===== src/rtl/conv_pkg.sv =====
// Shared types and elaboration helpers for the conv window sequencer.
//   conv_state_t  : layer sequencing states
//   tap_flags_t   : per-tap MAC control flags carried down the read-latency pipe
//   conv_out_dim  : output map size for one axis
//   cnt_w         : counter width for a 0..n-1 count (never below 1 bit)
package conv_pkg;

    typedef enum logic [2:0] {IDLE, RUN, FLUSH, WRITE, DONE} conv_state_t;

    typedef struct packed {
        logic en;
        logic clr;
        logic pad;
    } tap_flags_t;

    function automatic int conv_out_dim(input int in_sz, input int k, input int s, input int p);
        return (in_sz + 2 * p - k) / s + 1;
    endfunction

    function automatic int cnt_w(input int n);
        return (n > 1) ? $clog2(n) : 1;
    endfunction

endpackage


===== src/rtl/conv_loop_counter.sv =====
// One level of a nested loop counter.
//   clk, rstn : clock, async active-low reset
//   step      : advance this level by one
//   count     : current index 0..LIMIT-1
//   wrap      : step taken on the last index (count returns to 0); steps the next outer level
module conv_loop_counter
    import conv_pkg::*;
#(
    parameter int LIMIT = 2,
    parameter int W     = cnt_w(LIMIT)
) (
    input  logic         clk,
    input  logic         rstn,
    input  logic         step,
    output logic [W-1:0] count,
    output logic         wrap
);

    assign wrap = step && (count == W'(LIMIT - 1));

    always_ff @(posedge clk or negedge rstn) begin
        if (!rstn)     count <= '0;
        else if (step) count <= wrap ? '0 : count + W'(1);
    end

endmodule


===== src/rtl/conv_window_sequencer.sv =====
// Sequences one convolution layer: one tap per cycle of pixel/weight BRAM reads,
// MAC clear/enable strobes aligned to the returning BRAM data, and one result
// write handshake per output pixel.
// Optional feature: define CONV_PAD_EN to honour PAD (out-of-map taps are not read
// and flagged with pad_zero); otherwise PAD is treated as 0.
// Ports:
//   clk, rstn          clock, async active-low reset
//   start              layer start pulse (accepted only in IDLE)
//   busy, done         layer in progress / one-cycle completion pulse
//   pic_en, pic_addr   pixel BRAM read
//   wgt_en, wgt_addr   weight BRAM read
//   mac_clr, mac_en    MAC load / accumulate, MEM_LAT after the read
//   pad_zero           current MAC tap is padding (use 0 as pixel)
//   out_valid/ready    result write handshake, out_addr stable while valid
module conv_window_sequencer
    import conv_pkg::*;
#(
    parameter int IN_CH      = 1,
    parameter int OUT_CH     = 6,
    parameter int IN_W       = 28,
    parameter int IN_H       = 28,
    parameter int K_W        = 5,
    parameter int K_H        = 5,
    parameter int STRIDE     = 1,
    parameter int PAD        = 0,
    parameter int MEM_LAT    = 1,
    parameter int MAC_LAT    = 1,
    parameter int ADDR_PIC_W = 10,
    parameter int ADDR_WGT_W = 9,
    parameter int ADDR_OUT_W = 12
) (
    input  logic                  clk,
    input  logic                  rstn,
    input  logic                  start,
    output logic                  busy,
    output logic                  done,
    output logic                  pic_en,
    output logic [ADDR_PIC_W-1:0] pic_addr,
    output logic                  wgt_en,
    output logic [ADDR_WGT_W-1:0] wgt_addr,
    output logic                  mac_clr,
    output logic                  mac_en,
    output logic                  pad_zero,
    output logic                  out_valid,
    input  logic                  out_ready,
    output logic [ADDR_OUT_W-1:0] out_addr
);

`ifdef CONV_PAD_EN
    localparam int PAD_E = PAD;
`else
    localparam int PAD_E = 0;
`endif
    localparam int OUT_W = conv_out_dim(IN_W, K_W, STRIDE, PAD_E);
    localparam int OUT_H = conv_out_dim(IN_H, K_H, STRIDE, PAD_E);
    localparam int TAPS  = IN_CH * K_H * K_W;
    localparam int FL    = MEM_LAT + MAC_LAT;
    localparam int FLW   = cnt_w(FL);

    // Pixel pointers use modular arithmetic: padded taps may point "below" the
    // map, but every address actually issued is in range and therefore exact.
    localparam logic [ADDR_PIC_W-1:0] PIC_ORG   = ADDR_PIC_W'(-(PAD_E * IN_W + PAD_E));
    localparam logic [ADDR_PIC_W-1:0] PIC_ROW   = ADDR_PIC_W'(IN_W);
    localparam logic [ADDR_PIC_W-1:0] PIC_PLANE = ADDR_PIC_W'(IN_H * IN_W);
    localparam logic [ADDR_PIC_W-1:0] PIC_XSTEP = ADDR_PIC_W'(STRIDE);
    localparam logic [ADDR_PIC_W-1:0] PIC_YSTEP = ADDR_PIC_W'(STRIDE * IN_W);
    localparam logic [ADDR_WGT_W-1:0] WGT_STEP  = ADDR_WGT_W'(TAPS);

    if (IN_CH * IN_H * IN_W > 2 ** ADDR_PIC_W) begin : g_chk_pic
        $error("conv_window_sequencer: ADDR_PIC_W too small for input map");
    end
    if (OUT_CH * TAPS > 2 ** ADDR_WGT_W) begin : g_chk_wgt
        $error("conv_window_sequencer: ADDR_WGT_W too small for weights");
    end
    if (PAD < 0 || MEM_LAT < 1 || MAC_LAT < 0) begin : g_chk_lat
        $error("conv_window_sequencer: bad PAD/MEM_LAT/MAC_LAT");
    end

    conv_state_t state, state_nx;
    logic [FLW-1:0] fl_cnt;
    logic run, win_step, tap_first, tap_pad;
    logic kx_wrap, ky_wrap, ic_wrap, ox_wrap, oy_wrap, oc_wrap;
    logic [cnt_w(K_W)-1:0]    kx;
    logic [cnt_w(K_H)-1:0]    ky;
    logic [cnt_w(IN_CH)-1:0]  ic;
    logic [cnt_w(OUT_W)-1:0]  ox;
    logic [cnt_w(OUT_H)-1:0]  oy;
    logic [cnt_w(OUT_CH)-1:0] oc;
    logic unused_cnt;

    assign run      = (state == RUN);
    assign win_step = (state == WRITE) && out_ready;

    // Tap loops advance every RUN cycle; window loops on each accepted result.
    conv_loop_counter #(.LIMIT(K_W))    u_kx (.clk(clk), .rstn(rstn), .step(run),      .count(kx), .wrap(kx_wrap));
    conv_loop_counter #(.LIMIT(K_H))    u_ky (.clk(clk), .rstn(rstn), .step(kx_wrap),  .count(ky), .wrap(ky_wrap));
    conv_loop_counter #(.LIMIT(IN_CH))  u_ic (.clk(clk), .rstn(rstn), .step(ky_wrap),  .count(ic), .wrap(ic_wrap));
    conv_loop_counter #(.LIMIT(OUT_W))  u_ox (.clk(clk), .rstn(rstn), .step(win_step), .count(ox), .wrap(ox_wrap));
    conv_loop_counter #(.LIMIT(OUT_H))  u_oy (.clk(clk), .rstn(rstn), .step(ox_wrap),  .count(oy), .wrap(oy_wrap));
    conv_loop_counter #(.LIMIT(OUT_CH)) u_oc (.clk(clk), .rstn(rstn), .step(oy_wrap),  .count(oc), .wrap(oc_wrap));

    // Window indices are only needed through their wrap pulses.
    assign unused_cnt = ^{ox, oy, oc};
    assign tap_first  = (kx == '0) && (ky == '0) && (ic == '0);

    always_ff @(posedge clk or negedge rstn) begin
        if (!rstn) begin
            state  <= IDLE;
            fl_cnt <= '0;
        end else begin
            state  <= state_nx;
            fl_cnt <= (state == FLUSH && fl_cnt != FLW'(FL - 1)) ? fl_cnt + FLW'(1) : '0;
        end
    end

    always_comb begin
        state_nx  = state;
        busy      = 1'b0;
        done      = 1'b0;
        out_valid = 1'b0;
        case (state)
            IDLE:  if (start) state_nx = RUN;
            RUN: begin
                busy = 1'b1;
                if (ic_wrap) state_nx = FLUSH;
            end
            FLUSH: begin
                busy = 1'b1;
                if (fl_cnt == FLW'(FL - 1)) state_nx = WRITE;
            end
            WRITE: begin
                busy      = 1'b1;
                out_valid = 1'b1;
                if (out_ready) state_nx = oc_wrap ? DONE : RUN;
            end
            DONE: begin
                done     = 1'b1;
                state_nx = IDLE;
            end
            default: state_nx = IDLE;
        endcase
    end

`ifdef CONV_PAD_EN
    // Window origin in map coordinates (may be negative at the top/left border).
    int wx, wy, ix, iy;
    always_ff @(posedge clk or negedge rstn) begin
        if (!rstn) begin
            wx <= -PAD_E;
            wy <= -PAD_E;
        end else if (win_step) begin
            wx <= ox_wrap ? -PAD_E : wx + STRIDE;
            if (oy_wrap)      wy <= -PAD_E;
            else if (ox_wrap) wy <= wy + STRIDE;
        end
    end
    assign ix      = wx + int'(kx);
    assign iy      = wy + int'(ky);
    assign tap_pad = run && (ix < 0 || ix >= IN_W || iy < 0 || iy >= IN_H);
`else
    assign tap_pad = 1'b0;
`endif

    // Pixel address: window base -> channel plane -> kernel row -> tap, all by increments.
    logic [ADDR_PIC_W-1:0] row_base, win_base, win_nx, chan_ptr, line_ptr, pic_ptr, pic_hold;
    logic [ADDR_WGT_W-1:0] wgt_base, wgt_nx, wgt_ptr;
    logic [ADDR_OUT_W-1:0] out_ptr;

    always_comb begin
        win_nx = win_base + PIC_XSTEP;
        if (oy_wrap)      win_nx = PIC_ORG;
        else if (ox_wrap) win_nx = row_base + PIC_YSTEP;
        wgt_nx = wgt_base;
        if (oc_wrap)      wgt_nx = '0;
        else if (oy_wrap) wgt_nx = wgt_base + WGT_STEP;
    end

    always_ff @(posedge clk or negedge rstn) begin
        if (!rstn) begin
            row_base <= PIC_ORG;
            win_base <= PIC_ORG;
            chan_ptr <= PIC_ORG;
            line_ptr <= PIC_ORG;
            pic_ptr  <= PIC_ORG;
            pic_hold <= '0;
            wgt_base <= '0;
            wgt_ptr  <= '0;
            out_ptr  <= '0;
        end else begin
            if (pic_en) pic_hold <= pic_ptr;
            if (win_step) begin
                if (ox_wrap) row_base <= win_nx;
                win_base <= win_nx;
                chan_ptr <= win_nx;
                line_ptr <= win_nx;
                pic_ptr  <= win_nx;
                wgt_base <= wgt_nx;
                wgt_ptr  <= wgt_nx;
                out_ptr  <= oc_wrap ? '0 : out_ptr + ADDR_OUT_W'(1);
            end else if (run) begin
                wgt_ptr <= wgt_ptr + ADDR_WGT_W'(1);
                // After the last tap the pointers are don't-care until the window reload.
                if (ky_wrap) begin
                    chan_ptr <= chan_ptr + PIC_PLANE;
                    line_ptr <= chan_ptr + PIC_PLANE;
                    pic_ptr  <= chan_ptr + PIC_PLANE;
                end else if (kx_wrap) begin
                    line_ptr <= line_ptr + PIC_ROW;
                    pic_ptr  <= line_ptr + PIC_ROW;
                end else begin
                    pic_ptr  <= pic_ptr + ADDR_PIC_W'(1);
                end
            end
        end
    end

    assign pic_en   = run && !tap_pad;
    assign pic_addr = pic_en ? pic_ptr : pic_hold;
    assign wgt_en   = run;
    assign wgt_addr = wgt_ptr;
    assign out_addr = out_ptr;

    // MAC strobes follow the read by MEM_LAT cycles so they line up with BRAM data.
    tap_flags_t tap_now;
    tap_flags_t vld_pipe [MEM_LAT:1];

    assign tap_now = '{en: run, clr: run && tap_first, pad: tap_pad};

    always_ff @(posedge clk or negedge rstn) begin
        if (!rstn) begin
            for (int i = 1; i <= MEM_LAT; i++) vld_pipe[i] <= '0;
        end else begin
            vld_pipe[1] <= tap_now;
            for (int i = 2; i <= MEM_LAT; i++) vld_pipe[i] <= vld_pipe[i-1];
        end
    end

    assign mac_en   = vld_pipe[MEM_LAT].en;
    assign mac_clr  = vld_pipe[MEM_LAT].clr;
    assign pad_zero = vld_pipe[MEM_LAT].pad;

endmodule


===== config.mk =====
export PLATFORM = ihp-sg13g2
export DESIGN_NAME = conv_window_sequencer
export DESIGN_NICKNAME = d
export VERILOG_FILES = /design/src/rtl/conv_pkg.sv /design/src/rtl/conv_loop_counter.sv /design/src/rtl/conv_window_sequencer.sv
export SDC_FILE = /design/constraint.sdc
export NUM_CORES = 1
export LEC_CHECK = 0
export BUFFER_PORTS_ARGS = -buffer_cell sg13g2_buf_2
export CORE_MARGIN = 24
export CORE_UTILIZATION = 54
export CTS_CLUSTER_DIAMETER = 120
export DETAILED_ROUTE_END_ITERATION = 8
export PLACE_DENSITY = 0.89
export SLEW_MARGIN = 20
export SYNTH_ARGS = -nofsm -noshare
export SYNTH_HDL_FRONTEND = slang
export SYNTH_SLANG_ARGS = --single-unit

===== constraint.sdc =====
create_clock -name clk -period 1.19 [get_ports clk]
set_input_delay 0.0595 -clock clk [delete_from_list [all_inputs] [get_ports clk]]
set_output_delay 0.0595 -clock clk [all_outputs]
set_load 0.03 [all_outputs]

==> impl_metrics.tcl, run 1 <==
set metrics [dict create \
    status "finished, violations left" \
    violations "fanout limit, setup timing" \
    rows 37 \
    place_hpwl_um 16700 \
    clockBufferDepth 3 \
    fmax_mhz 527.8 \
    worst_clock_skew_ps 12.02 \
    end_kind "register" \
    max_slew_margin_pct 85.46 \
    powerDensity_nw_per_um2 1222 \
    yosysWarningCount 1 \
    grt_max_degree 17 \
    final_max_slew_viol_count 0 \
    fanout_violations 1 \
    hp-class "input port to asynchronous set/reset pin" \
    reg2reg_depth 10 \
    path_cells "nand3b_1 -> buf_1 -> nor4_2 -> buf_2 -> buf_8 -> nor2_2 -> buf_2 -> a22oi_1 -> buf_1 -> nand3_1" \
    core_um2 19940 \
    crit_type "register to register" \
    p_leak_nw 454.2 \
    clock_latency_ps 380 \
    synth_cell_type_count 36 \
    first_pass_iters 6 \
    synth.cell_area_um2 11040 \
    tap_cells 0 \
    routed_wl_um 44970 \
    grt_overflow_total 0 \
    chipHeight_um 191.0 \
    fp.dieArea_um2 36480 \
    gp_congestion 0.4834 \
    cts_buffers 49 \
    vias 7932 \
    final_util_pct 80.58 \
    portBuffers 41 \
    r2r-end "pic_ptr[8]" \
    crit_family "buffers and inverters" \
    ys_seq_area_share_pct 51.47 \
    syn_avg_cell_area_um2 16.88 \
    rsz0062_at_grt "yes" \
    final_cell_mix "buf_1 (147), dfrbpq_1 (111), buf_2 (92)" \
    postRouteAntennaNets 0 \
    yosys.area.top_type "dfrbpq_1" \
    cts-root-buf "buf_8" \
    num_antenna_cells 0 \
    total_power_mw 19.63 \
    fin_crit_ps 1895 \
    regToRegStartpoint "u_ox.count[3]" \
    synthDominantCellAreaShare_pct 51.47 \
    start_util_pct 55.37 \
    first_iter_violations 1338 \
    setup_viol 115 \
    worst-path-buf-inv 5 \
    startpoint_type "register" \
    worst-r2r-setup-slack_ps -700 \
    crit_slowest_cell "nand3b_1" \
    place_ws_ps -133.7 \
    arrival_ps 2140 \
    clkTransAtPathRegs_ps 30 \
    worst_pin_slew_ps 364.5 \
    syn_nets 658 \
    path_max_fanout 6 \
    required_ps 1440 \
    grt_pass1_vias 6914 \
    layout-drive-gt1-share_pct 29.56 \
    dieWidth_um 191.0 \
    routedWlPerCell_um 45.84 \
    final_common_cell "buf_1" \
    yosys-top-cells-area "dfrbpq_1 (51%), o21ai_1 (6.2%), xnor2_1 (5.5%)" \
    slowest_delay_ps 250 \
    netlist_instances 654 \
    antenna_found_initial 0 \
    period_share_pct 159.2 \
    cts_tree "done" \
    remaining_drc_errors 0 \
    cap_viol_max_count 0 \
    ir_worst_vdd_uv 15140 \
    grt_pass1_wl_um 53880 \
    finalHoldViolations 0 \
    synth_seq_cells 116 \
    fin_tns_setup_ps -53240 \
    clkSinkCount 116 \
    fin_ws_ps -704.8 \
    final_nets 975 \
    vias_per_cell 8.086 \
    area_delta_synth_final_pct 45.52 \
    ioPinCount 43 \
    h-tree-depth 5 \
    grt_usage_pct 13.36 \
]
[worst register-to-register path: cells and delay by family, from the launching register on]
| family | cells | stage delay, ps |
|---|---|---|
| buffers and inverters | 5 | 690 |
| AOI/OAI and AO/OA | 1 | 250 |
| and+or+nand+nor | 4 | 630 |
| DFF | 1 | 190 |
[cells in the mapped netlist]
cell        n
and4_1      2
nor2b_1     4
nor4_1      6
nand2b_2    1
and3_1      2
nor3_1     12
xnor2_1    42
a221oi_1    2
nand2_1    63
and2_1     16
tielo       1
nor3_2      2
inv_2       1
inv_1      26
a21o_1     26
mux2_1     10
or2_1       6
a22oi_1    18
nor2_1     61
nand2_2     3
o21ai_1    75
nand4_1    11
nor2_2      4
buf_4       4
or3_1       3
nand2b_1   10
dfrbpq_1  116
xor2_1     21
nor4_2      3
a21oi_1    28
buf_8       5
buf_2      14
nand3b_1    8
or4_1       1
nand3_1    30
buf_1      17
[final cells by class]
| type | count | area (um2) |
|---|---|---|
| Tie cell | 1 | 7.258 |
| Clock buffer | 49 | 1504 |
| Inverter | 27 | 161.5 |
| Sequential cell | 116 | 5692 |
| Clock inverter | 12 | 65.32 |
| Fill cell | 506 | 3872 |
| Timing Repair Buffer | 306 | 3573 |
| Multi-Input combinational cell | 470 | 5064 |
[per-stage QoR]
stage / std cells / cell area, um2 / hold slack [ps]
after floorplan: 654 / 11080 / 156.5
after global placement: 816 / 12370 / 247.6
after detailed placement: 816 / 12370 / 254.8
after CTS: 939 / 15090 / 71.57
after global routing: 981 / 16070 / 95.63
final: 981 / 16070 / 104.7
[state kept, by name, summed over array words and instances, names as in the netlist, 5 cells and up]
signal / flops
pic_hold: 10
wgt_base: 9
u_ox.count: 5
win_base: 10
row_base: 10
wgt_addr: 9
line_ptr: 10
pic_ptr: 10
chan_ptr: 10
u_oy.count: 5
out_addr: 12
[what timing repair did]
item	4_1_cts	5_1_grt
gates resized for setup	104	120
endpoints found under the hold margin	2	0
hold buffers	2	0
pin swaps	41	63
endpoints found under the setup margin	103	113
cloned	0	0
setup buffers	61	58
[how the worst max path moves through the flow]
stage	start	endpoint	slack, ps	cells after the start
2_1_floorplan	state[2]	wgt_addr[8]	-60	9
3_3_place_gp	state[2]	pic_ptr[9]	-70	8
5_1_grt	u_ox.count[3]	chan_ptr[4]	-710	12
3_5_place_dp	u_ox.count[2]	u_oy.count[3]	-130	6
6_report	u_ox.count[3]	pic_ptr[8]	-700	10
4_1_cts	state[2]	wgt_addr[4]	-200	7
[report_power, final]
part	internal [mW]	switching, mW
Clock	4.02	1.92
Sequential	6.80	0.775
Combinational	2.45	3.67
[per-layer routing]
layer | part of all wire (%) | routed length (um) | vias up | GRT usage [%]
Metal1 | - | - | 2971 | -
Metal2 | 40 | 18000 | 3695 | 34.57
Metal3 | 32 | 14260 | 1171 | 14.93
Metal4 | 28 | 12380 | 95 | 7.143
Metal5 | 0.74 | 333 | - | 0
[cells by family (layout without fill, tap and decap cells)]
group           Yosys count  count (layout)  share of synthesized area (%)
flops                   116             116                          51.47
simple gates            248             248                          19.84
mux                      10              10                          1.643
buf+inv                  67             394                          5.210
xor+xnor                 63              63                          8.283
other cells               1               1                        0.06574
compound gates          149             149                          13.49
Note: power is estimated with default switching activity, not from simulation.
==> run 2, diff against run 1 <==
- CORE_UTILIZATION: 54 -> 50
- PLACE_DENSITY: 0.89 -> 0.84
- SETUP_SLACK_MARGIN: unset -> 0.05
==> run 2 against run 1 <==
  * The flow still finishes with violations (fanout limit, setup timing)
  * Die area increased by 6.0%
  * Non-clock buffer count decreased by 34
  * Worst setup slack improved by 450 ps
  * Flip-flop and latch count unchanged
  * Routed wire length is 33% lower
  * Critical path type unchanged
  * Largest cell class unchanged
==> impl_metrics.tcl, run 2 (same netlist as run 1, synthesis figures left out) <==
set metrics [dict create \
    fin_crit_ps 1445 \
    clkTransAtPathRegs_ps 30 \
    arrival_ps 1690 \
    total_power_mw 18.52 \
    crit_slowest_cell "dfrbpq_2" \
    remaining_drc_errors 0 \
    final_common_cell "buf_1" \
    hp-class "input port to asynchronous set/reset pin" \
    layout-drive-gt1-share_pct 28.93 \
    startpoint_type "register" \
    place_hpwl_um 17760 \
    fillCellCount 773 \
    path_cells "buf_2 -> nand2b_2 -> buf_8 -> nor4_2 -> buf_8 -> buf_1 -> buf_8 -> nand3_1 -> o21ai_1 -> mux2_1" \
    wirelength_metal2_um 15370 \
    first_pass_iters 5 \
    cts-root-buf "buf_8" \
    first_iter_violations 597 \
    violations "fanout limit, setup timing" \
    route.metal3.wl_um 11260 \
    gp_congestion 0.5126 \
    fmax_mhz 691.9 \
    highest_layer "Metal5" \
    grt_max_degree 17 \
    p_leak_nw 523.7 \
    cts_tree "done" \
    ir_worst_vdd_uv 14200 \
    cap_viol_max_count 0 \
    portBuffers 41 \
    instances_no_fill 947 \
    final_nets 941 \
    ioPinCount 43 \
    placedInstanceArea_um2 12500 \
    tap_cells 0 \
    max_slew_margin_pct 89.62 \
    dp_cells 815 \
    finalHoldViolations 0 \
    end_kind "register" \
    period_share_pct 121.5 \
    routedWlPerCell_um 31.96 \
    fin_ws_ps -255.3 \
    setup_viol 106 \
    worst_clock_skew_ps 5.897 \
    regArea_um2 5686 \
    crit_type "register to register" \
    vias 6500 \
    grt_overflow_total 0 \
    wl_metal4_um 3569 \
    area_delta_synth_final_pct 42.56 \
    final_max_slew_viol_count 0 \
    status "finished, violations left" \
    clockBufferDepth 3 \
    path_max_fanout 8 \
    dieWidth_um 196.6 \
    worst_pin_slew_ps 260.4 \
    core_um2 21300 \
    fanout_violations 1 \
    chipHeight_um 196.6 \
    fp.dieArea_um2 38650 \
    final_cell_mix "buf_1 (137), dfrbpq_1 (114), o21ai_1 (75), buf_2 (75), buf_8 (71)" \
    num_antenna_cells 0 \
    crit_top_cell "buf_8" \
    clkSinkCount 116 \
    h-tree-depth 5 \
    antenna_found_initial 0 \
    largest_reg_flops 12 \
    rsz0062_at_grt "yes" \
    multi_input_area_um2 5109 \
    rows 38 \
    final_util_pct 73.88 \
    routed_wl_um 30260 \
    postRouteAntennaNets 0 \
    required_ps 1430 \
    grt_usage_pct 9.983 \
    grt_pass1_vias 6106 \
    clock_latency_ps 370 \
    vias_per_cell 6.864 \
    final_area_um2 15740 \
    powerDensity_nw_per_um2 1177 \
    start_util_pct 51.82 \
    slowest_delay_ps 190 \
    cts_buffers 49 \
    grt_pass1_wl_um 44360 \
]
[run 2: cell types whose count changed in the layout (fill, tap and decap cells not counted), sizes merged]
cell and change:
buf -34
[run 2: area by class of cell]
cell class                      count  area share, %
Sequential cell                   116          36.13
Multi-Input combinational cell    470          32.46
Timing Repair Buffer              272          20.35
Clock buffer                       49          9.556
Inverter                           27          1.049
Clock inverter                     12         0.4150
Tie cell                            1        0.04611
[run 2: worst max-delay path, delay by kind of cell (launching register included)]
kind | cells | cell delay [ps]
AO/OA/AOI/OAI | 1 | 150
flip-flops | 1 | 190
buffers and inverters | 5 | 500
multiplexers | 1 | 140
AND/OR/NAND/NOR | 3 | 350
[run 2: what timing repair did]
item,CTS,global route
hold endpoints to repair,2,0
hold buffers,2,0
setup endpoints to repair,100,116
pin swaps,53,49
resized for setup,109,63
setup buffers,49,37
[run 2: final timing paths]
path                                endpoint  slack, ps       from  depth (start not counted)
worst min-delay path             wgt_base[4]         10       rstn                          2
worst max register to register   wgt_addr[0]       -260   state[0]                         10
max in group asynchronous       out_addr[10]        780       rstn                          3
worst max-delay path             wgt_addr[0]       -260   state[0]                         10
worst min register to register        fl_cnt        260     fl_cnt                          1
min in group clk                 out_addr[4]        210  out_ready                          7
[run 2: where the power goes]
| part | internal, mW | switching, mW | total [mW] |
|---|---|---|---|
| logic | 2.58 | 2.90 | 5.48 |
| clock network | 4.01 | 1.67 | 5.68 |
| registers | 6.80 | 0.570 | 7.37 |
| total | 13.4 | 5.14 | 18.5 |
[run 2: through the flow]
stage               TNS, ps  setup WS (ps)  hold slack [ps]
finish               -15850         -255.3            12.52
global route         -24270         -343.5            11.17
CTS                   -6584         -131.4            13.64
detailed placement    -4352         -192.7            261.3
global placement      -1171         -90.90            243.3
floorplan            -314.4         -63.64            156.5
[run 2: metal layers]
metal   global-route usage (%)  vias up
Metal5                       0        -
Metal4                   1.423        9
Metal3                   13.22      488
Metal2                   27.01     3093
Metal1                       -     2910
==> run 3, diff against run 2 <==
- CAP_MARGIN: unset -> 20
- CORE_UTILIZATION: 50 -> 48
- PLACE_DENSITY: 0.84 -> 0.81
- SLEW_MARGIN: 20 -> 30
==> run 3 against run 2 <==
  * The flow still finishes with violations (fanout limit, setup timing)
  * Final cell count is 0.11% lower
  * Register-to-register slack about the same
  * Routed wire length is 8.7% lower
  * Non-clock buffer count fell by 1
  * Count of clock-buffer cells in the layout unchanged
  * First-iteration DRC count down 22%
==> impl_metrics.tcl, run 3 (same netlist as run 1, synthesis figures left out) <==
set metrics [dict create \
    powerDensity_nw_per_um2 1150 \
    first_pass_iters 4 \
    largest_reg_flops 12 \
    grt_overflow_total 0 \
    final_common_cell "buf_1" \
    rsz0062_at_grt "yes" \
    fp.dieArea_um2 39860 \
    fin_crit_ps 1449 \
    tap_cells 0 \
    max_slew_margin_pct 88.70 \
    hp-class "input port to asynchronous set/reset pin" \
    path_max_fanout 2 \
    remaining_drc_errors 0 \
    clkTransAtPathRegs_ps 30 \
    crit_start "u_ox.count[3]" \
    regToRegStartpoint "u_ox.count[3]" \
    antenna_found_initial 0 \
    fmax_mhz 690.0 \
    first_iter_violations 467 \
    setup_viol 102 \
    fanout_violations 1 \
    cap_viol_max_count 0 \
    reg2reg_depth 7 \
    gp_congestion 0.5315 \
    area_delta_synth_final_pct 43.52 \
    grt_usage_pct 8.997 \
    worst_clock_skew_ps 7.854 \
    core_um2 22290 \
    grt_pass1_wl_um 41200 \
    total_power_mw 18.22 \
    worst_pin_slew_ps 283.4 \
    clkSinkCount 116 \
    fin_ws_ps -259.2 \
    rows 39 \
    final_max_slew_viol_count 0 \
    clockBufferDepth 3 \
    portBuffers 41 \
    crit_type "register to register" \
    required_ps 1440 \
    arrival_ps 1700 \
    final_nets 940 \
    num_antenna_cells 0 \
    startpoint_type "register" \
    ioPinCount 43 \
    p_leak_nw 578.2 \
    routed_wl_um 27620 \
    layout-drive-gt1-share_pct 29.18 \
    route.metal3.wl_um 10720 \
    wirelength_metal2_um 14530 \
    cts_tree "done" \
    vias 6155 \
    h-tree-depth 5 \
    fillCellCount 859 \
    vias_per_cell 6.506 \
    finalHoldViolations 0 \
    place_ws_ps -161.3 \
    chipHeight_um 199.7 \
    wl_metal4_um 2360 \
    violations "fanout limit, setup timing" \
    grt_pass1_vias 6015 \
    final_cell_mix "buf_1 (129), dfrbpq_1 (112), buf_2 (82)" \
    postRouteAntennaNets 0 \
    end_kind "register" \
    period_share_pct 121.8 \
    clock_latency_ps 370 \
    routedWlPerCell_um 29.20 \
    place_hpwl_um 16980 \
    start_util_pct 49.53 \
    cts_buffers 49 \
    dieWidth_um 199.7 \
    ir_worst_vdd_uv 27760 \
    grt_max_degree 17 \
    cts-root-buf "buf_8" \
    status "finished, violations left" \
]
[run 3: cell types whose count changed in the layout (fill, tap and decap cells not counted), moves of 3 or more]
cell    change
buf_1       -8
buf_2       +7
buf_16      +5
buf_8       -3
nor2_1      +3
nor2_2      -3
[run 3: layer usage]
layer,vias up,track usage [%],share of wire (%)
Metal1,2915,-,-
Metal4,2,0.9436,8.5
Metal2,2884,23.98,53
Metal3,354,12.46,39
Metal5,-,0,0.040
[run 3: report_power, final]
part / switching (mW) / internal [mW] / total (mW)
clock network: 1.63 / 4.01 / 5.64
logic: 2.77 / 2.47 / 5.23
registers: 0.543 / 6.80 / 7.34
total: 4.95 / 13.3 / 18.2
[run 3: path summary, 6_finish.rpt]
path	to	slack, ps
min reg2reg	row_base[0]	280
min	row_base[5]	90
max reg2reg	wgt_addr[4]	-260
max in group asynchronous	wgt_addr[5]	780
max	wgt_addr[4]	-260
min in group clk	u_oy.count[1]	200
[run 3: metrics by stage]
step	setup TNS, ps	util (%)	hold WS, ps	area [um2]	instances
after floorplan	-314.4	-	156.5	11190	654
after global placement	-4251	55.98	243.1	12480	824
after detailed placement	-6029	55.98	249.9	12480	824
after CTS	-5300	69.09	81.64	15400	936
after global routing	-20170	71.09	63.36	15850	946
final	-14720	71.09	92.98	15850	946
[run 3: what timing repair did]
action	CTS	global route
cloned	0	0
endpoints found under the hold margin	2	0
hold buffers	2	0
setup buffers	51	24
setup endpoints to repair	108	116
pin swaps	73	36
gates resized for setup	136	54
[run 3: cell type report]
| type | count | area, um2 | area share [%] |
|---|---|---|---|
| Sequential cell | 116 | 5690 | 35.91 |
| Multi-Input combinational cell | 470 | 5091 | 32.13 |
| Timing Repair Buffer | 271 | 3335 | 21.05 |
| Clock buffer | 49 | 1504 | 9.493 |
| Inverter | 27 | 152.4 | 0.9619 |
| Clock inverter | 12 | 65.32 | 0.4122 |
| Tie cell | 1 | 7.258 | 0.04580 |
[run 3: worst max-delay path, stage by stage (launching register included)]
cell	delay, ps
dfrbpq_2	190
nand3b_1	210
or4_1	250
buf_2	110
nor4_2	170
xnor2_1	210
nor2_2	70
mux2_1	120
